**src/rtl/uart_pkg.sv**
```systemverilog
// Shared definitions for the UART transmitter (and the future receiver):
// FSM state encodings, word-length codes, parity and stop-length helpers.
package uart_pkg;

   localparam logic [2:0] ST_IDLE   = 3'd0;
   localparam logic [2:0] ST_START  = 3'd1;
   localparam logic [2:0] ST_DATA   = 3'd2;
   localparam logic [2:0] ST_PARITY = 3'd3;
   localparam logic [2:0] ST_STOP   = 3'd4;

   localparam logic [1:0] WLS_5 = 2'd0;
   localparam logic [1:0] WLS_6 = 2'd1;
   localparam logic [1:0] WLS_7 = 2'd2;
   localparam logic [1:0] WLS_8 = 2'd3;

   function automatic logic [7:0] wls_mask(input logic [1:0] wls);
      logic [7:0] m;
      case (wls)
         WLS_5:   m = 8'h1F;
         WLS_6:   m = 8'h3F;
         WLS_7:   m = 8'h7F;
         default: m = 8'hFF;
      endcase
      return m;
   endfunction

   // Stick parity overrides the data-derived value with the constant ~eps.
   function automatic logic parity_bit(input logic [7:0] data,
                                       input logic [1:0] wls,
                                       input logic       eps,
                                       input logic       sp);
      logic x;
      x = ^(data & wls_mask(wls));
      if (sp) return ~eps;
      return eps ? x : ~x;
   endfunction

   function automatic int stop_ticks(input int         oversample,
                                     input logic       stb,
                                     input logic [1:0] wls);
      if (!stb) return oversample;
      if (wls == WLS_5) return oversample + oversample / 2;
      return 2 * oversample;
   endfunction

endpackage

```
**src/rtl/uart_sync_fifo.sv**
```systemverilog
// Single-clock FIFO with first-word-fall-through read, push/pop/clear and
// occupancy flags. Clear dominates a simultaneous push or pop.
module uart_sync_fifo
   import uart_pkg::*;
#(
   parameter int WIDTH = 8,
   parameter int DEPTH = 16,
   parameter int CNT_W = $clog2(DEPTH + 1)
) (
   input  logic             clk,
   input  logic             rst_n,
   input  logic             push,
   input  logic [WIDTH-1:0] wr_data,
   input  logic             pop,
   output logic [WIDTH-1:0] rd_data,
   input  logic             clear,
   output logic [CNT_W-1:0] count,
   output logic             empty,
   output logic             full
);

   localparam int ADDR_W = (DEPTH > 1) ? $clog2(DEPTH) : 1;

   logic [WIDTH-1:0]  mem [DEPTH];
   logic [ADDR_W-1:0] wr_ptr_reg;
   logic [ADDR_W-1:0] rd_ptr_reg;
   logic [CNT_W-1:0]  count_reg;
   logic              push_ok;
   logic              pop_ok;

   assign full    = (count_reg == CNT_W'(DEPTH));
   assign empty   = (count_reg == '0);
   assign count   = count_reg;
   // A full FIFO refuses a push even when a pop frees a slot in the same cycle.
   assign push_ok = push && !full && !clear;
   assign pop_ok  = pop && !empty && !clear;
   assign rd_data = mem[rd_ptr_reg];

   always_ff @(posedge clk) begin
      if (push_ok) begin
         mem[wr_ptr_reg] <= wr_data;
      end
   end

   always_ff @(posedge clk) begin
      if (!rst_n || clear) begin
         wr_ptr_reg <= '0;
         rd_ptr_reg <= '0;
         count_reg  <= '0;
      end else begin
         if (push_ok) begin
            wr_ptr_reg <= wr_ptr_reg + ADDR_W'(1);
         end
         if (pop_ok) begin
            rd_ptr_reg <= rd_ptr_reg + ADDR_W'(1);
         end
         case ({push_ok, pop_ok})
            2'b10:   count_reg <= count_reg + CNT_W'(1);
            2'b01:   count_reg <= count_reg - CNT_W'(1);
            default: count_reg <= count_reg;
         endcase
      end
   end

endmodule

```
**src/rtl/uart_tx_fifo.sv**
```systemverilog
// UART transmitter with transmit FIFO, 16550-style line control, back-to-back
// framing and break; all line activity is paced by the external oversample tick.
module uart_tx_fifo
   import uart_pkg::*;
#(
   parameter int OVERSAMPLE = 16,
   parameter int FIFO_DEPTH = 16,
   parameter int CNT_W      = $clog2(FIFO_DEPTH + 1)
) (
   input  logic             clk,
   input  logic             rst_n,
   input  logic             tick_en,
   input  logic [7:0]       wr_data,
   input  logic             wr_valid,
   output logic             wr_ready,
   input  logic             fifo_clear,
   input  logic [1:0]       lcr_wls,
   input  logic             lcr_stb,
   input  logic             lcr_pen,
   input  logic             lcr_eps,
   input  logic             lcr_sp,
   input  logic             lcr_brk,
   output logic             tx,
   output logic             tx_busy,
   output logic             tx_done,
   output logic             fifo_empty,
   output logic             fifo_full,
   output logic [CNT_W-1:0] fifo_count
);

   // Wide enough for the longest interval, two stop bits.
   localparam int                TCNT_W   = $clog2(2 * OVERSAMPLE);
   localparam logic [TCNT_W-1:0] BIT_LAST = TCNT_W'(OVERSAMPLE - 1);

   logic [2:0]        state_reg;
   logic [TCNT_W-1:0] tcnt_reg;
   logic [2:0]        bit_idx_reg;
   logic [7:0]        data_reg;
   logic [1:0]        wls_reg;
   logic              stb_reg;
   logic              pen_reg;
   logic              par_reg;
   logic              tx_q_reg;
   logic              busy_reg;
   logic              done_reg;

   logic [7:0]        fifo_rd_data;
   logic              fifo_pop;
   logic              bit_end;
   logic              stop_end;
   logic [TCNT_W-1:0] stop_last;
   logic [2:0]        last_data_idx;

   uart_sync_fifo #(
      .WIDTH (8),
      .DEPTH (FIFO_DEPTH),
      .CNT_W (CNT_W)
   ) u_fifo (
      .clk     (clk),
      .rst_n   (rst_n),
      .push    (wr_valid),
      .wr_data (wr_data),
      .pop     (fifo_pop),
      .rd_data (fifo_rd_data),
      .clear   (fifo_clear),
      .count   (fifo_count),
      .empty   (fifo_empty),
      .full    (fifo_full)
   );

   assign wr_ready      = !fifo_full;
   assign bit_end       = (tcnt_reg == BIT_LAST);
   assign last_data_idx = {1'b0, wls_reg} + 3'd4;
   assign stop_last     = TCNT_W'(stop_ticks(OVERSAMPLE, stb_reg, wls_reg) - 1);
   assign stop_end      = tick_en && (state_reg == ST_STOP) && (tcnt_reg == stop_last);

   // A new frame starts from IDLE or straight out of the last stop tick.
   assign fifo_pop = tick_en && !fifo_empty &&
                     ((state_reg == ST_IDLE) || stop_end);

   always_ff @(posedge clk) begin
      if (!rst_n) begin
         state_reg   <= ST_IDLE;
         tcnt_reg    <= '0;
         bit_idx_reg <= '0;
         data_reg    <= '0;
         wls_reg     <= WLS_5;
         stb_reg     <= 1'b0;
         pen_reg     <= 1'b0;
         par_reg     <= 1'b0;
         tx_q_reg    <= 1'b1;
         busy_reg    <= 1'b0;
         done_reg    <= 1'b0;
      end else begin
         done_reg <= stop_end;
         if (fifo_pop) begin
            // Line control is frozen here for the whole frame.
            data_reg    <= fifo_rd_data;
            wls_reg     <= lcr_wls;
            stb_reg     <= lcr_stb;
            pen_reg     <= lcr_pen;
            par_reg     <= parity_bit(fifo_rd_data, lcr_wls, lcr_eps, lcr_sp);
            tx_q_reg    <= 1'b0;
            tcnt_reg    <= '0;
            bit_idx_reg <= '0;
            busy_reg    <= 1'b1;
            state_reg   <= ST_START;
         end else if (tick_en) begin
            case (state_reg)
               ST_IDLE: begin
                  tx_q_reg <= 1'b1;
               end
               ST_START: begin
                  if (bit_end) begin
                     tcnt_reg    <= '0;
                     bit_idx_reg <= '0;
                     tx_q_reg    <= data_reg[0];
                     state_reg   <= ST_DATA;
                  end else begin
                     tcnt_reg <= tcnt_reg + TCNT_W'(1);
                  end
               end
               ST_DATA: begin
                  if (bit_end) begin
                     tcnt_reg <= '0;
                     if (bit_idx_reg == last_data_idx) begin
                        if (pen_reg) begin
                           tx_q_reg  <= par_reg;
                           state_reg <= ST_PARITY;
                        end else begin
                           tx_q_reg  <= 1'b1;
                           state_reg <= ST_STOP;
                        end
                     end else begin
                        bit_idx_reg <= bit_idx_reg + 3'd1;
                        tx_q_reg    <= data_reg[bit_idx_reg + 3'd1];
                     end
                  end else begin
                     tcnt_reg <= tcnt_reg + TCNT_W'(1);
                  end
               end
               ST_PARITY: begin
                  if (bit_end) begin
                     tcnt_reg  <= '0;
                     tx_q_reg  <= 1'b1;
                     state_reg <= ST_STOP;
                  end else begin
                     tcnt_reg <= tcnt_reg + TCNT_W'(1);
                  end
               end
               ST_STOP: begin
                  if (tcnt_reg == stop_last) begin
                     tcnt_reg  <= '0;
                     busy_reg  <= 1'b0;
                     state_reg <= ST_IDLE;
                  end else begin
                     tcnt_reg <= tcnt_reg + TCNT_W'(1);
                  end
               end
               default: begin
                  tx_q_reg  <= 1'b1;
                  busy_reg  <= 1'b0;
                  state_reg <= ST_IDLE;
               end
            endcase
         end
      end
   end

   // Break overrides the pin only; the frame machinery keeps running.
   assign tx      = tx_q_reg & ~lcr_brk;
   assign tx_busy = busy_reg;
   assign tx_done = done_reg;

endmodule

```
**config.mk**
```make
export PLATFORM = asap7
export DESIGN_NAME = uart_tx_fifo
export DESIGN_NICKNAME = d
export VERILOG_FILES = /design/src/rtl/uart_pkg.sv /design/src/rtl/uart_sync_fifo.sv /design/src/rtl/uart_tx_fifo.sv
export SDC_FILE = /design/constraint.sdc
export NUM_CORES = 1
export LEC_CHECK = 0
export ABC_AREA = 0
export BUFFER_PORTS_ARGS = -buffer_cell BUFx2_ASAP7_75t_R
export CAP_MARGIN = 20
export CORE_MARGIN = 1
export CORE_UTILIZATION = 27
export CORNER = TC
export DETAILED_ROUTE_END_ITERATION = 10
export PLACE_DENSITY_LB_ADDON = 0.25
export SKIP_LAST_GASP = 1
export SLEW_MARGIN = 30
export SYNTH_ARGS = -nofsm -noshare
export SYNTH_HDL_FRONTEND = slang
export SYNTH_SLANG_ARGS = --single-unit
```
**constraint.sdc**
```tcl
# times in ps, capacitances in fF
create_clock -name clk -period 410 [get_ports clk]
set_clock_uncertainty 5 [all_clocks]
set_input_delay 102.5 -clock clk [delete_from_list [all_inputs] [get_ports clk]]
set_output_delay 102.5 -clock clk [all_outputs]
set_load 1 [all_outputs]
```
**asap7_excerpts/config.mk**
```make
# From asap7/config.mk (excerpt)
# A value set with ?= is a default, which the design's own settings replace.
export DONT_USE_CELLS          = *x1p*_ASAP7* *xp*_ASAP7*
export DONT_USE_CELLS          += SDF* ICG*
export IO_PLACER_H             ?= M4
export IO_PLACER_V             ?= M5
export MIN_ROUTING_LAYER       ?= M2
export MIN_CLK_ROUTING_LAYER   ?= M4
export MAX_ROUTING_LAYER       ?= M7
```
**asap7_excerpts/tech.lef**
```lef
# From asap7/lef/asap7_tech_1x_201209.lef (excerpt)
LAYER M1
  TYPE ROUTING ;
  DIRECTION VERTICAL ;
  PITCH 0.036 ;
  WIDTH 0.018 ;
END M1
LAYER M2
  TYPE ROUTING ;
  DIRECTION HORIZONTAL ;
  WIDTH 0.018 ;
  PITCH 0.045 0.036 ;
END M2
LAYER M3
  TYPE ROUTING ;
  DIRECTION VERTICAL ;
  PITCH 0.036 ;
  WIDTH 0.018 ;
END M3
LAYER M4
  TYPE ROUTING ;
  DIRECTION HORIZONTAL ;
  PITCH 0.048 ;
  WIDTH 0.024 ;
END M4
LAYER M5
  TYPE ROUTING ;
  DIRECTION VERTICAL ;
  PITCH 0.048 ;
  WIDTH 0.024 ;
END M5
LAYER M6
  TYPE ROUTING ;
  DIRECTION HORIZONTAL ;
  PITCH 0.064 ;
  WIDTH 0.032 ;
END M6
LAYER M7
  TYPE ROUTING ;
  DIRECTION VERTICAL ;
  PITCH 0.064 ;
  WIDTH 0.032 ;
  TYPE ROUTING ;
  DIRECTION VERTICAL ;
END M7
# From asap7/lef/asap7sc7p5t_28_R_1x_220121a.lef (excerpt)
SITE asap7sc7p5t
  CLASS CORE ;
  SIZE 0.054 BY 0.270 ;
END asap7sc7p5t
```
**asap7_excerpts/setRC.tcl**
```tcl
# From asap7/setRC.tcl (excerpt)
# Resistance in kohm and capacitance in fF, per um of wire. Final timing uses extracted values instead.
set_layer_rc -layer M2 -resistance 4.62311E-02 -capacitance 1.84542E-01
set_layer_rc -layer M3 -resistance 3.63251E-02 -capacitance 1.53955E-01
set_layer_rc -layer M4 -resistance 2.03083E-02 -capacitance 1.89434E-01
set_layer_rc -layer M5 -resistance 1.93005E-02 -capacitance 1.71593E-01
set_layer_rc -layer M6 -resistance 1.18619E-02 -capacitance 1.76146E-01
set_layer_rc -layer M7 -resistance 1.25311E-02 -capacitance 1.47030E-01
set_wire_rc -signal -resistance 3.23151E-02 -capacitance 1.73323E-01
set_wire_rc -clock -resistance 5.13971E-02 -capacitance 1.44549E-01
```
**asap7_excerpts/cells.lib**
```liberty
/* An excerpt, not the whole library; the values are those that the flow read. It holds, for a
   selection of cell families, the type with the most total area after synthesis (run 1). It also
   covers part of the worst setup path after layout (run 1). Delay tables are given for some arcs of
   that path. All files have the units and conditions of the first. Other cells, attributes and
   tables are omitted. */
/* asap7/lib/NLDM/asap7sc7p5t_AO_RVT_TT_nldm_211120.lib.gz */
library (asap7sc7p5t_AO_RVT_TT_nldm_211120) {
  delay_model : table_lookup;
  capacitive_load_unit (1,ff);
  leakage_power_unit : "1pW";
  time_unit : "1ps";
  voltage_unit : "1V";
  nom_temperature : 25;
  nom_voltage : 0.7;
  operating_conditions (PVT_0P7V_25C) {
    process : 1;
    temperature : 25;
    voltage : 0.7;
  }
  lu_table_template (delay_template_7x7_x1) {
    variable_1 : input_net_transition;
    variable_2 : total_output_net_capacitance;
  }
  cell (AO21x1_ASAP7_75t_R) {
    area : 0.08748;
    leakage_power () {
      value : 121.333;
    }
    pin (Y) {
      direction : output;
      function : "(A1 * A2) + (B)";
      timing () {
        related_pin : "A1";
        timing_sense : positive_unate;
        timing_type : combinational;
        cell_fall (delay_template_7x7_x1) {
          index_1 ("5, 10, 20, 40, 80, 160, 320");
          index_2 ("0.72, 1.44, 2.88, 5.76, 11.52, 23.04, 46.08");
          values ( \
            "19.7031, 22.7409, 27.9998, 37.6705, 56.4655, 93.8288, 168.438", \
            "21.1685, 24.2102, 29.479, 39.152, 57.9507, 95.3155, 169.927", \
            "24.4273, 27.4572, 32.7291, 42.4191, 61.2048, 98.5724, 173.187", \
            "29.9196, 33.0527, 38.3962, 48.1216, 66.9248, 104.294, 178.916", \
            "37.4254, 40.6912, 46.1233, 55.9614, 74.99, 112.415, 187.007", \
            "47.9508, 51.4268, 57.055, 66.9553, 86.0345, 123.617, 198.318", \
            "62.997, 66.9094, 72.9047, 83.1086, 101.932, 139.464, 214.216" \
          );
        }
      }
    }
    pin (A1) {
      direction : input;
      capacitance : 0.556025;
    }
    pin (A2) {
      direction : input;
      capacitance : 0.57002;
    }
    pin (B) {
      direction : input;
      capacitance : 0.570737;
    }
  }
}
/* asap7/lib/NLDM/asap7sc7p5t_INVBUF_RVT_TT_nldm_220122.lib.gz */
library (asap7sc7p5t_INVBUF_RVT_TT_nldm_211120) {
  lu_table_template (delay_template_7x7_x1) {
    variable_1 : input_net_transition;
    variable_2 : total_output_net_capacitance;
  }
  cell (BUFx24_ASAP7_75t_R) {
    area : 0.4374;
    pin (Y) {
      direction : output;
      function : "A";
      timing () {
        related_pin : "A";
        timing_sense : positive_unate;
        timing_type : combinational;
        cell_fall (delay_template_7x7_x1) {
          index_1 ("5, 10, 20, 40, 80, 160, 320");
          index_2 ("23.04, 46.08, 92.16, 184.32, 368.64, 737.28, 1474.56");
          values ( \
            "27.6257, 32.8015, 41.7679, 58.3218, 90.4972, 154.448, 282.201", \
            "29.5122, 34.6494, 43.577, 60.1877, 92.3288, 156.365, 284.074", \
            "33.0749, 38.2496, 47.2274, 63.7772, 95.9664, 159.92, 287.655", \
            "40.3835, 45.5676, 54.557, 71.0501, 103.202, 167.134, 294.878", \
            "51.9473, 57.3235, 66.4244, 83.1014, 115.293, 179.251, 306.961", \
            "68.1914, 73.9716, 83.4696, 100.399, 132.6, 196.875, 324.333", \
            "90.1594, 96.4879, 106.558, 124.016, 156.633, 220.908, 348.099" \
          );
        }
      }
    }
    pin (A) {
      direction : input;
      capacitance : 2.35026;
    }
  }
  cell (INVx1_ASAP7_75t_R) {
    area : 0.04374;
    leakage_power () {
      value : 51.1588;
    }
    pin (Y) {
      direction : output;
      function : "!A";
    }
    pin (A) {
      direction : input;
      capacitance : 0.619928;
    }
  }
}
/* asap7/lib/NLDM/asap7sc7p5t_OA_RVT_TT_nldm_211120.lib.gz */
library (asap7sc7p5t_OA_RVT_TT_nldm_211120) {
  cell (OA21x2_ASAP7_75t_R) {
    area : 0.10206;
    leakage_power () {
      value : 177.822;
    }
    pin (Y) {
      direction : output;
      function : "(A1 * B) + (A2 * B)";
    }
    pin (A1) {
      direction : input;
      capacitance : 0.554684;
    }
    pin (A2) {
      direction : input;
      capacitance : 0.584891;
    }
    pin (B) {
      direction : input;
      capacitance : 0.572654;
    }
  }
}
/* asap7/lib/NLDM/asap7sc7p5t_SEQ_RVT_TT_nldm_220123.lib */
library (asap7sc7p5t_SEQ_RVT_TT_nldm_220123) {
  cell (DFFHQNx1_ASAP7_75t_R) {
    area : 0.2916;
    leakage_power () {
      value : 229.737;
    }
    pin (QN) {
      direction : output;
      function : "IQN";
    }
    pin (CLK) {
      direction : input;
      capacitance : 0.474736;
    }
    pin (D) {
      direction : input;
      capacitance : 0.558822;
    }
    ff (IQN,IQNN) {
      clocked_on : "CLK";
      next_state : "!D";
    }
  }
}
/* asap7/lib/NLDM/asap7sc7p5t_SIMPLE_RVT_TT_nldm_211120.lib.gz */
library (asap7sc7p5t_SIMPLE_RVT_TT_nldm_211120) {
  cell (NAND2x1_ASAP7_75t_R) {
    area : 0.08748;
    leakage_power () {
      value : 91.2355;
    }
    pin (Y) {
      direction : output;
      function : "(!A) + (!B)";
    }
    pin (A) {
      direction : input;
      capacitance : 0.990183;
    }
    pin (B) {
      direction : input;
      capacitance : 0.990331;
    }
  }
}
```
* Word level (Yosys, flattened, before mapping)
Memories as Yosys holds them, arrays and structs flattened. A register that Yosys moved wholly into a read port is not among the register bits.
Cells that the tools add are included.
W data, S select, Z words.
** Storage, ports and cells
- Register bits :: 40
- Memories :: 1
- Word-level logic and storage cells :: 140
- Memory bits (writable) :: 128
- Output and inout port bits :: 11
- Input port bits :: 20
** Memory list
- u_fifo.mem :: words 16, width 8, read ports 1, clocked after memory_dff 1, write ports 1, RTL line uart_sync_fifo.sv:24 : logic [WIDTH-1:0] mem [DEPTH];
** Cells by class
- $lt $le $gt $ge :: 1
- Equality and inequality tests :: 26
- Mux-type cells :: 50
- Bitwise gates (word level) :: 7
- $add $sub $neg :: 8
- Reductions and logical operators :: 32
** Operators with widths (count)
- $mux W5 :: 6
- $mux W3 :: 9
- $pmux W8 S3 :: 1
- $mux W1 :: 23
- $pmux W5 S2 :: 2
- $mux W8 :: 2
- $pmux W3 S5 :: 1
- $reduce_and A7 Y1 :: 2
- $ne A3 B2 Y1 const B :: 4
- $add A5 B1 Y5 const B :: 2
- $ne A2 B2 Y1 const B :: 5
- $reduce_and A5 Y1 :: 2
- $add A4 B1 Y4 const B :: 2
- $and A8 B8 Y8 :: 1
- $logic_and A1 B1 Y1 :: 8
- $mux W4 :: 2
- $ne A2 B1 Y1 const B :: 4
- $reduce_bool A2 Y1 :: 4
- $reduce_xor A8 Y1 :: 1
- $eq A3 B2 Y1 const B :: 2
- $pmux W3 S2 :: 1
- $eq A5 B4 Y1 const B :: 1
- $eq A5 B5 Y1 :: 1
- $eq A5 B5 Y1 const B :: 1
- 26 further kinds :: 37

* Logic depth before layout (Yosys ltp)
Gate-level depths: netlist (run 1).
- Depth after elaboration :: 17
- Depth in mapped cells :: 13
- Mapped depth without buffers :: 12

* By module
From an unflattened synthesis (run 1), not the netlist that was laid out.
** Second synthesis, totals
- Cells, all modules :: 999
- Area total of the unflattened synthesis :: 127.108 um^2
** By module, submodules not included
- uart_sync_fifo :: area each 102.075 um^2, sequential area each 42.282 um^2, instances 1, cells an instance 801
- uart_tx_fifo :: area each 25.034 um^2, sequential area each 7.873 um^2, instances 1, cells an instance 198

* Worst setup path after synthesis (run 1)
No wires, ideal clock.
- Path type :: reg2reg
- From :: register wls_reg[1]
- To :: register u_fifo.count_reg[4], in the netlist u_fifo.count[4]
- Clock period less this slack :: 420.8 ps
- Setup slack :: -10.8 ps
- Data arrival time :: 398.6 ps
- Cell stages (with the launch flop) :: 14
- Required time :: 387.8 ps
- Setup time :: 17.2 ps
- Path buffers :: 1
- Cell sequence :: DFFHQNx1 NAND2x1 XNOR2x2 OR3x1 AOI21x1 OA21x2 BUFx2 AND3x1 FAx1 INVx1 AND4x1 AO21x1 XNOR2x2 AND2x2
** Between the ends
- Word-level cells in the longest chain between the ends :: 14
- Elaborated cells between the ends (all ways) :: 17
- Classes of those cells :: 1 x add/sub; 3 x eq/ne; 6 x mux; 7 x reduce/logical
** Ends and longest elaborated chain
- from (decl) :: RTL line uart_tx_fifo.sv:39 : logic [1:0] wls_reg;
- from (signal assigned) :: RTL line uart_tx_fifo.sv:99 : wls_reg <= lcr_wls;
- $logic_not A2 Y1 (*) :: RTL line uart_pkg.sv:42 : if (wls == WLS_5) return oversample + oversample / 2;
- $mux W1 (2 in a row) :: RTL line uart_pkg.sv:42
- $mux W5 (*) :: RTL line uart_pkg.sv:43 : return 2 * oversample;
- $mux W5 (*) :: RTL line uart_pkg.sv:42
- $sub A5 B2 Y5 (*) :: RTL line uart_tx_fifo.sv:74 : assign stop_last = TCNT_W'(stop_ticks(OVERSAMPLE, stb_reg, wls_reg) - 1);
- $eq A5 B5 Y1 (*) :: RTL line uart_tx_fifo.sv:75 : assign stop_end = tick_en && (state_reg == ST_STOP) && (tcnt_reg == stop_last);
- $logic_and A1 B1 Y1 (*) :: RTL line uart_tx_fifo.sv:75
- $logic_or A1 B1 Y1 (*) :: RTL line uart_tx_fifo.sv:79 : ((state_reg == ST_IDLE) || stop_end);
- $logic_and A1 B1 Y1 (*) :: RTL line uart_tx_fifo.sv:78 : assign fifo_pop = tick_en && !fifo_empty &&
- $logic_and A1 B1 Y1 (*) (2 in a row) :: RTL line uart_sync_fifo.sv:36 : assign pop_ok = pop && !empty && !clear;
- $eq A2 B1 Y1 / $eq A2 B2 Y1 (equally long branches) :: RTL line uart_sync_fifo.sv:57 : case ({push_ok, pop_ok})
- $pmux W5 S2 / $reduce_bool A2 Y1 (equally long branches)
- to (signal assigned) :: RTL line uart_sync_fifo.sv:58 : 2'b10: count_reg <= count_reg + CNT_W'(1);
- to (signal assigned) :: RTL line uart_sync_fifo.sv:59 : 2'b01: count_reg <= count_reg - CNT_W'(1);
- to (signal assigned) :: RTL line uart_sync_fifo.sv:60 : default: count_reg <= count_reg;
- to (decl) :: RTL line uart_sync_fifo.sv:27 : logic [CNT_W-1:0] count_reg;
Mark *: on every way between the ends. The rest lies on a longest branch, timed or not. The select of a mux whose other input is x is not followed.
A chain may end at the register's enable or synchronous reset.

* Use of the excerpt's cells after synthesis (run 1)
** Instances and area
- DFFHQNx1 :: count 172, area of all instances 50.155 um^2
- NAND2x1 :: count 200, area of all instances 17.496 um^2
- OA21x2 :: count 138, area of all instances 14.084 um^2
- INVx1 :: count 107, area of all instances 4.680 um^2
- AO21x1 :: count 52, area of all instances 4.549 um^2
- other types (30) :: count 308, area of all instances 32.499 um^2
- total :: count 977, area of all instances 123.463 um^2

* Slew, load and delay along the final worst setup path (run 1)
Extracted parasitics: loads include the wires, and delays are computed at the effective capacitance, not at the whole load.
** Start of the path
- Path type :: reg2reg
- Launch clock arrival :: 79.4 ps
** Arcs
- DFFHQNx3 :: pins CLK -> QN, transitions rise -> fall, wire delay to the input 0.0 ps, input transition 13.6 ps, fanout 5, output load 8.98 fF, cell delay 87.6 ps
- BUFx24 :: pins A -> Y, transitions fall -> fall, wire delay to the input 1.1 ps, input transition 50.0 ps, fanout 10, output load 11.34 fF, cell delay 39.7 ps
- BUFx4f :: pins A -> Y, transitions fall -> fall, wire delay to the input 5.1 ps, input transition 20.6 ps, fanout 5, output load 3.89 fF, cell delay 24.1 ps
- OA211x2 :: pins A2 -> Y, transitions fall -> fall, wire delay to the input 0.2 ps, input transition 11.6 ps, fanout 1, output load 0.66 fF, cell delay 31.2 ps
- OA33x2 :: pins A1 -> Y, transitions fall -> fall, wire delay to the input 0.0 ps, input transition 12.8 ps, fanout 1, output load 0.54 fF, cell delay 40.0 ps
- AND2x2 :: pins A -> Y, transitions fall -> fall, wire delay to the input 0.0 ps, input transition 13.6 ps, fanout 3, output load 2.92 fF, cell delay 26.1 ps
- AO21x1 :: pins A1 -> Y, transitions fall -> fall, wire delay to the input 0.5 ps, input transition 15.3 ps, fanout 1, output load 0.70 fF, cell delay 22.8 ps
- AND3x1 :: pins B -> Y, transitions fall -> fall, wire delay to the input 0.1 ps, input transition 9.7 ps, fanout 1, output load 0.52 fF, cell delay 15.5 ps
- AO221x1 :: pins C -> Y, transitions fall -> fall, wire delay to the input 0.0 ps, input transition 7.0 ps, fanout 1, output load 1.70 fF, cell delay 34.4 ps
- XNOR2x1 :: pins A -> Y, transitions fall -> fall, wire delay to the input 0.2 ps, input transition 19.1 ps, fanout 2, output load 1.29 fF, cell delay 24.1 ps
- BUFx3 :: pins A -> Y, transitions fall -> fall, wire delay to the input 0.1 ps, input transition 15.6 ps, fanout 1, output load 1.04 fF, cell delay 19.8 ps
- NAND2x1 :: pins B -> Y, transitions fall -> rise, wire delay to the input 0.0 ps, input transition 7.2 ps, fanout 1, output load 1.02 fF, cell delay 10.4 ps
- AO211x2 :: pins A1 -> Y, transitions rise -> rise, wire delay to the input 0.1 ps, input transition 16.5 ps, fanout 1, output load 0.75 fF, cell delay 28.6 ps
** At the end point
- Data arrival time :: 491.1 ps
- Required time :: 470.0 ps
- Setup slack :: -21.1 ps

==> impl_metrics.env, run 1 <==
export IMPL_cts_buffers_inserted=17
export IMPL_multi_input_area_sq_um=62.7
export IMPL_synth_nets=998
export IMPL_worst_pin_slew_ps=138
export IMPL_grt_max_degree=34
export IMPL_hold_depth=2
export IMPL_finalHoldViolations=0
export IMPL_route_m4_wl_um=170
export IMPL_slew_viol_final=0
export IMPL_fin_crit_ps=431
export IMPL_ir_drop_v=0.00482
export IMPL_wire_per_inst_um=2.32
export IMPL_fillers=2045
export IMPL_clkTransAtPathRegs_ps=16
export IMPL_rows=78
export IMPL_yosysWarnings=1
export IMPL_grt_pass1_wl_mm=4.15
export IMPL_overflow=0
export IMPL_cp_end_kind="register"
export IMPL_largest_register_ffs=128
export IMPL_htree_levels=4
export IMPL_firstDrtPassIters=4
export IMPL_synth_xor_area_share_pct=2.39
export IMPL_synthToLayoutAreaGrowth_pct=13.3
export IMPL_r2r_cells=12
export IMPL_required_ps=470
export IMPL_drtIter0Drc=162
export IMPL_startpoint_type="register"
export IMPL_synth_compound_area_share_pct=25.4
export IMPL_grt_pass1_vias=7282
export IMPL_maxCapViolations=0
export IMPL_path_class="register to register"
export IMPL_hold_buffers=0
export IMPL_route_layer_m2_wl_mm=1.34
export IMPL_synth_adder_area_share_pct=0.165
export IMPL_setup_violations=1
export IMPL_layout_drive_gt1_share_pct=39.3
export IMPL_fin_ws_ps=-21.1
export IMPL_insertion_delay_ps=82
export IMPL_ys_flop_type="DFFHQNx1"
export IMPL_whs_ps=55.7
export IMPL_grt_use_total_pct=6.08
export IMPL_arrival_ps=491
export IMPL_min_delay_worst_endpoint="wls_reg[1]"
export IMPL_hold_path_startpoint="lcr_wls[1]"
export IMPL_cts_path_max_buffers=2
export IMPL_cts_root_buffer="BUFx8"
export IMPL_die_w_um=23.4
export IMPL_avgSynthCellArea_sq_um=0.126
export IMPL_core_sq_um=449
export IMPL_synth_cell_types=35
export IMPL_cts_tree="built"
export IMPL_ant_nets=0
export IMPL_viasPerCell=7.01
export IMPL_rsz0062_at_grt="yes"
export IMPL_max_freq_ghz=2.32
export IMPL_wl_m3_mm=1.21
export IMPL_violations="setup timing"
export IMPL_pin_count=31
export IMPL_cts_sinks=172
export IMPL_slew_headroom_pct=56.7
export IMPL_synth_comb_area_leader="compound AO/OA/AOI/OAI gates"
export IMPL_synth_simple_area_share_pct=22.6
export IMPL_grt_use_m4_pct=1.79
export IMPL_grt_m2_usage_pct=16.1
export IMPL_crit_fanout=10
export IMPL_hold_class="primary input to register"
export IMPL_status="finished, violations left"
export IMPL_n_antenna_cell=0
export IMPL_start_util_pct=27.5
export IMPL_period_share_pct=105
export IMPL_dp_hpwl_mm=1.83
export IMPL_p_per_area_nw_per_um2=9590
export IMPL_async_reset_ff_share_pct=0
export IMPL_yosys_register_bits=172
export IMPL_reg2reg_slack_ps=-21
export IMPL_portBuffers=30
export IMPL_syn_inst=977
export IMPL_drc=0
export IMPL_fp_dieH_um=23.4
export IMPL_vias=8283
export IMPL_top_usage_layer="M2"
export IMPL_dieArea_sq_um=547
export IMPL_drt_wl_total_mm=2.74
export IMPL_r2r_end="par_reg"
export IMPL_nets=1033
export IMPL_gr_usage_m3_pct=10.8
export IMPL_seqCellArea_sq_um=50.2
export IMPL_preCtsSetupSlack_ps=-25.3
export IMPL_p_leak_nw=150
export IMPL_netlist_area_sq_um=123
export IMPL_seq_area_frac_synth_pct=40.6
export IMPL_gp_congestion=0.531
-- layout by cell type (no fill, tap or decap), drive strengths merged, types with 13 or more instances in the layout --
master and count:
OR3 25, OA211 83, XNOR2 13, INV 114, AND2 25, NAND2 200
AND3 19, AO21 52, BUF 107, OA21 138, NOR2 22, DFFHQN 172
-- worst max-delay path by stage --
stage,to,slack [ps],cells after the start
floorplan,par_reg,0.08,11
global placement,par_reg,-24,11
detailed placement,par_reg,-25,11
CTS,par_reg,-23,12
global route,par_reg,-33,12
finish,par_reg,-21,12
-- metrics by stage --
step	std cells	utilization (%)	area, sq um	total power [mW]	TNS (ps)
CTS	1181	31.1	140	1.35	-22.6
finish	1181	31.1	140	1.34	-21.1
global route	1181	31.1	140	1.38	-32.9
floorplan	977	-	124	0.697	0
global placement	1141	28.8	129	0.732	-23.6
detailed placement	1141	28.8	129	0.731	-25.3
-- final cells by class --
type / instances / area share (%)
flip-flops and latches: 172 / 35.9
repair buffers: 85 / 6.23
clock inverters: 10 / 1.30
well taps: 156 / 3.25
clock buffers: 22 / 5.10
multi-input cells: 628 / 44.8
inverters: 108 / 3.39
-- power by group --
group          switching (mW)  leakage [nW]  total, mW  internal, mW
Sequential             0.0146          37.4      0.547         0.532
Combinational          0.0744          99.9      0.172        0.0976
Clock                   0.234          12.6      0.623         0.389
Total                   0.323           150       1.34          1.02
-- metal layers --
layer / vias to the layer above / share of wire [%]
M1: 3314 / -
M2: 4627 / 49
M3: 315 / 44
M4: 27 / 6.2
M5: 0 / 1.1
M6: 0 / 0
M7: - / 0
-- worst max-delay path, stage by stage (launching register included) --
cell,delay (ps)
DFFHQNx3,88
BUFx24,40
BUFx4f,24
OA211x2,31
OA33x2,40
AND2x2,26
AO21x1,23
AND3x1,15
AO221x1,34
XNOR2x1,24
BUFx3,20
NAND2x1,10
AO211x2,29
-- synth_stat cells (2+ instances only) --
| cell type | n | area, sq um |
|---|---|---|
| NAND2x1 | 200 | 17.5 |
| DFFHQNx1 | 172 | 50.2 |
| OA21x2 | 138 | 14.1 |
| INVx1 | 107 | 4.68 |
| OA211x2 | 83 | 9.68 |
| AO21x1 | 52 | 4.55 |
| BUFx2 | 48 | 3.50 |
| OR3x1 | 25 | 2.19 |
| AND2x2 | 24 | 2.10 |
| NOR2x1 | 20 | 1.75 |
| AND3x1 | 19 | 1.66 |
| BUFx3 | 15 | 1.31 |
| OA33x2 | 10 | 1.46 |
| XNOR2x2 | 10 | 1.60 |
| OR2x2 | 9 | 0.787 |
| AND4x1 | 8 | 0.816 |
| OAI21x1 | 5 | 0.583 |
| BUFx12f | 4 | 1.05 |
| XOR2x2 | 4 | 0.642 |
| AOI21x1 | 3 | 0.350 |
| XNOR2x1 | 3 | 0.525 |
| AO22x1 | 2 | 0.262 |
| NOR2x2 | 2 | 0.292 |
| OR4x1 | 2 | 0.204 |
| OR5x1 | 2 | 0.233 |
-- repair_timing --
action,CTS,global route
pin swaps,8,3
endpoints found under the setup margin,1,1
setup buffers,3,0
gates resized for setup,8,0
cloned,5,0
-- kinds of logic after synthesis --
| family | count (synthesis) |
|---|---|
| compound gates | 295 |
| simple gates | 314 |
| fa+ha+maj | 1 |
| xor+xnor | 18 |
| flops | 172 |
| buf+inv | 177 |
Note: power is estimated with default switching activity, not from simulation.
==> run 2, diff against run 1 <==
CORE_UTILIZATION = 30   (was 27)
CTS_CLUSTER_DIAMETER = 15   (was default)
TNS_END_PERCENT = 10   (was default)
==> impl_metrics.env, run 2 (synthesized netlist as in run 1, its figures left out) <==
export IMPL_status="finished, violations left"
export IMPL_violations="setup timing"
export IMPL_power_switching_mw=0.302
export IMPL_maxCapViolations=0
export IMPL_overflow=0
export IMPL_critPathMaxStageDelay_ps=73
export IMPL_grt_use_total_pct=6.25
export IMPL_htree_levels=4
export IMPL_worst_path_max_delay_cell="DFFHQNx3"
export IMPL_seqCellArea_sq_um=50.2
export IMPL_cts_path_max_buffers=2
export IMPL_cpMostUsedCell="XNOR2x1"
export IMPL_grt_pass1_vias=7416
export IMPL_grt_max_degree=51
export IMPL_fin_ws_ps=-12.9
export IMPL_tns_ps=-12.9
export IMPL_cp_end_kind="register"
export IMPL_grt_pass1_wl_mm=3.96
export IMPL_start_util_pct=30.5
export IMPL_portBuffers=30
export IMPL_pin_count=31
export IMPL_n_antenna_cell=0
export IMPL_startpoint_type="register"
export IMPL_p_per_area_nw_per_um2=8670
export IMPL_cts_buffers_inserted=17
export IMPL_wl_m3_mm=1.22
export IMPL_firstDrtPassIters=3
export IMPL_route_m4_wl_um=107
export IMPL_crit_fanout=5
export IMPL_p_leak_nw=146
export IMPL_intPower_mw=0.886
export IMPL_vias=8274
export IMPL_nets=1028
export IMPL_route_layer_m2_wl_mm=1.18
export IMPL_fin_crit_ps=423
export IMPL_final_area_sq_um=137
export IMPL_period_share_pct=103
export IMPL_drtIter0Drc=173
export IMPL_slew_headroom_pct=59.9
export IMPL_max_freq_ghz=2.36
export IMPL_fin_util_pct=33.9
export IMPL_crit_path_cell_trace="BUFx6f, BUFx12f, NAND2x2, OA211x2, OA33x2, AND2x4, XNOR2x2, XNOR2x1, XNOR2x1, XNOR2x1, AND5x1, AO211x2"
export IMPL_worst_pin_slew_ps=128
export IMPL_viasPerCell=7.08
export IMPL_synthToLayoutAreaGrowth_pct=10.9
export IMPL_core_sq_um=405
export IMPL_dp_hpwl_mm=1.69
export IMPL_fp_dieH_um=22.3
export IMPL_cts_root_buffer="BUFx4"
export IMPL_hold_class="primary input to register"
export IMPL_drt_wl_total_mm=2.54
export IMPL_preCtsSetupSlack_ps=-16.1
export IMPL_cts_tree="built"
export IMPL_ir_drop_v=0.00307
export IMPL_clkTransAtPathRegs_ps=19
export IMPL_setup_violations=1
export IMPL_layout_drive_gt1_share_pct=39.2
export IMPL_comb_power_share_pct=14.2
export IMPL_wire_per_inst_um=2.18
export IMPL_arrival_ps=493
export IMPL_fillers=1877
export IMPL_insertion_delay_ps=90
export IMPL_finalHoldViolations=0
export IMPL_die_w_um=22.3
export IMPL_path_class="register to register"
export IMPL_whs_ps=46.2
export IMPL_ant_nets=0
export IMPL_sequentialPowerShare_pct=45.7
export IMPL_drc=0
export IMPL_final_cell_mix="198 x NAND2x1, 171 x DFFHQNx1, 138 x OA21x2"
export IMPL_dieArea_sq_um=497
export IMPL_largest_register_ffs=128
export IMPL_required_ps=480
export IMPL_placed_cell_area_sq_um=128
export IMPL_rsz0062_at_grt="yes"
export IMPL_slew_viol_final=0
export IMPL_cts_sinks=172
export IMPL_multi_input_area_sq_um=62.9
export IMPL_rows=74
export IMPL_layout_commonest_cell="NAND2x1"
export IMPL_p_clk_share_pct=40.0
export IMPL_swShare_pct=25.4
export IMPL_gp_congestion=0.543
[run 2: changes by cell type in the layout (fill, tap and decap cells not counted), sizes merged]
cell,previous run,this run
BUF,107,103
CKINVDC,4,2
INV,114,115
[run 2: path summary, 6_finish.rpt]
path	to	start	slack, ps	depth (start not counted)
worst max register to register	par_reg	register	-13	12
worst max-delay path	par_reg	register	-13	12
worst min-delay path	wls_reg[0]	lcr_wls[0]	46	2
worst min register to register	u_fifo.mem[3][0]	u_fifo.mem[3][0]	60	2
[run 2: final cells by class]
cell class | count | area share, %
Multi-Input combinational cell | 628 | 45.9
Inverter | 108 | 3.48
Sequential cell | 172 | 36.6
Timing Repair Buffer | 80 | 6.20
Clock inverter | 9 | 1.06
Tap cell | 148 | 3.15
Clock buffer | 23 | 3.53
[run 2: what timing repair did]
item,in CTS,in global routing
endpoints found under the setup margin,1,3
hold endpoints to repair,0,0
hold buffers,0,0
cloned,7,1
pin swaps,9,10
gates resized for setup,31,6
setup buffers,5,0
[run 2: per-layer routing]
layer	share of wire [%]	up-vias	global-route usage, %
M3	48	257	12.0
M2	46	4684	15.4
M6	0	0	0
M5	1.7	0	1.50
M7	0	-	0
M4	4.2	28	1.52
M1	-	3305	-
[run 2: worst max-delay path: cells and delay by family, from the launching register on]
family          cells  cell delay, ps
xor+xnor            4             106
flops               1              73
compound gates      3             103
simple gates        3              70
buf+inv             2              49
[run 2: power groups by stage]
stage | combinational, mW | clock (mW) | sequential (mW)
4_1_cts | 0.170 | 0.481 | 0.544
3_5_place_dp | 0.161 | 0 | 0.561
6_report | 0.169 | 0.475 | 0.543
5_1_grt | 0.178 | 0.496 | 0.543
3_3_place_gp | 0.161 | 0 | 0.562
2_1_floorplan | 0.137 | 0 | 0.559
[run 2: per-stage QoR]
step | total power, mW | cells
after floorplan | 0.697 | 977
after global placement | 0.723 | 1123
after detailed placement | 0.723 | 1123
after CTS | 1.19 | 1167
after global routing | 1.22 | 1168
final | 1.19 | 1168
==> run 3, diff against run 2 <==
GPL_TIMING_DRIVEN = 0   (was default)
==> impl_metrics.env, run 3 (synthesized netlist as in run 1, its figures left out) <==
export IMPL_dp_hpwl_mm=2.03
export IMPL_reg2reg_slack_ps=-30
export IMPL_gp_congestion=0.565
export IMPL_worst_pin_slew_ps=92.8
export IMPL_whs_ps=38.2
export IMPL_hold_class="primary input to register"
export IMPL_largest_register_ffs=128
export IMPL_ir_drop_v=0.00393
export IMPL_overflow=0
export IMPL_cts_tree="built"
export IMPL_start_util_pct=30.5
export IMPL_required_ps=479
export IMPL_fin_crit_ps=440
export IMPL_cp_end_kind="register"
export IMPL_wire_per_inst_um=2.35
export IMPL_hold_buffers=0
export IMPL_startpoint_type="register"
export IMPL_grt_max_degree=18
export IMPL_layout_drive_gt1_share_pct=41.2
export IMPL_pin_count=31
export IMPL_violations="setup timing"
export IMPL_seqCellArea_sq_um=50.2
export IMPL_drtIter0Drc=177
export IMPL_slew_viol_final=0
export IMPL_grt_pass1_wl_mm=4.22
export IMPL_clkTransAtPathRegs_ps=18
export IMPL_portBuffers=29
export IMPL_final_cell_mix="199 x NAND2x1, 171 x DFFHQNx1, 138 x OA21x2"
export IMPL_viasPerCell=7.09
export IMPL_drc=0
export IMPL_max_freq_ghz=2.28
export IMPL_insertion_delay_ps=91
export IMPL_finalHoldViolations=0
export IMPL_vias=8543
export IMPL_crit_fanout=10
export IMPL_rows=74
export IMPL_htree_levels=4
export IMPL_core_sq_um=405
export IMPL_dp_cells=1154
export IMPL_critPathCapture="par_reg"
export IMPL_status="finished, violations left"
export IMPL_cts_path_max_buffers=2
export IMPL_maxCapViolations=0
export IMPL_slew_headroom_pct=71.0
export IMPL_r2r_end="par_reg"
export IMPL_nets=1065
export IMPL_path_class="register to register"
export IMPL_fillers=1951
export IMPL_n_antenna_cell=0
export IMPL_cts_sinks=172
export IMPL_fin_ws_ps=-29.5
export IMPL_grt_use_total_pct=6.88
export IMPL_p_per_area_nw_per_um2=8540
export IMPL_r2r_cells=13
export IMPL_ant_nets=0
export IMPL_cts_root_buffer="BUFx4"
export IMPL_setup_violations=1
export IMPL_fp_dieH_um=22.3
export IMPL_layout_commonest_cell="NAND2x1"
export IMPL_cts_buffers_inserted=17
export IMPL_synthToLayoutAreaGrowth_pct=12.9
export IMPL_fin_cells=1205
export IMPL_drt_wl_total_mm=2.83
export IMPL_die_w_um=22.3
export IMPL_dieArea_sq_um=497
export IMPL_rsz0062_at_grt="yes"
export IMPL_period_share_pct=107
export IMPL_p_leak_nw=147
export IMPL_grt_pass1_vias=7500
export IMPL_arrival_ps=509
export IMPL_multi_input_area_sq_um=62.8
export IMPL_firstDrtPassIters=4
[run 3: what timing repair did]
action                     CTS  global route
resized for setup           13             1
gates cloned                 2             0
setup endpoints to repair    3            49
pin swaps                    6             9
setup buffers                7            11
[run 3: through the flow]
step	instance area (sq um)	TNS (ps)	power [mW]	worst slack (ps)	utilization (%)
2_1_floorplan	124	-3.08	0.697	-3.08	-
3_3_place_gp	130	-101	0.723	-43.8	32.2
3_5_place_dp	130	-104	0.723	-46.2	32.2
4_1_cts	139	-64.4	1.19	-23.8	34.2
5_1_grt	139	-88.4	1.22	-36.0	34.5
6_report	139	-29.5	1.19	-29.5	34.5
[run 3: how the worst min path moves through the flow]
stage	from	slack, ps	end	cells after the start
2_1_floorplan	u_fifo.mem[11][0]	59	u_fifo.mem[11][0]	2
3_3_place_gp	u_fifo.mem[15][1]	61	u_fifo.mem[15][1]	2
3_5_place_dp	u_fifo.mem[15][2]	60	u_fifo.mem[15][2]	2
4_1_cts	tick_en	34	tx_done	2
5_1_grt	tick_en	32	tx_done	2
6_report	tick_en	38	tx_done	2
[run 3: cell type report]
cell class / count / share of cell area [%]
clock inverters: 11 / 1.79
well taps: 148 / 3.09
repair buffers: 49 / 2.88
clock buffers: 21 / 3.27
flip-flops and latches: 172 / 36.0
multi-input cells: 628 / 45.0
inverters: 108 / 3.40
plain buffers: 68 / 4.59
[run 3: power by group]
part	internal (mW)	leakage, nW	switching, mW	total [mW]
Clock	0.253	8.55	0.222	0.475
Sequential	0.529	37.2	0.0137	0.542
Combinational	0.0969	102	0.0763	0.173
Total	0.879	147	0.312	1.19
[run 3: layer usage]
metal / wire length, um / global-route usage (%) / share of wire, % / up-vias
M2: 1310 / 17.1 / 46 / 4817
M7: 0 / 0 / 0 / -
M6: 0 / 0 / 0 / 0
M3: 1310 / 13.1 / 46 / 313
M5: 44 / 1.36 / 1.6 / 0
M4: 161 / 1.90 / 5.7 / 35
M1: - / - / - / 3378
[run 3: worst max-delay path, cell delays in order (launching register included)]
cell and delay, ps:
DFFHQNx1 69, BUFx12 38, BUFx12f 20, NAND2x1 11
OA211x2 36, OA33x2 44, AND2x4 25, AO21x1 22
AND3x1 16, AO221x1 37, XNOR2x1 26, BUFx3 21
NAND2x1 10, AO211x2 29
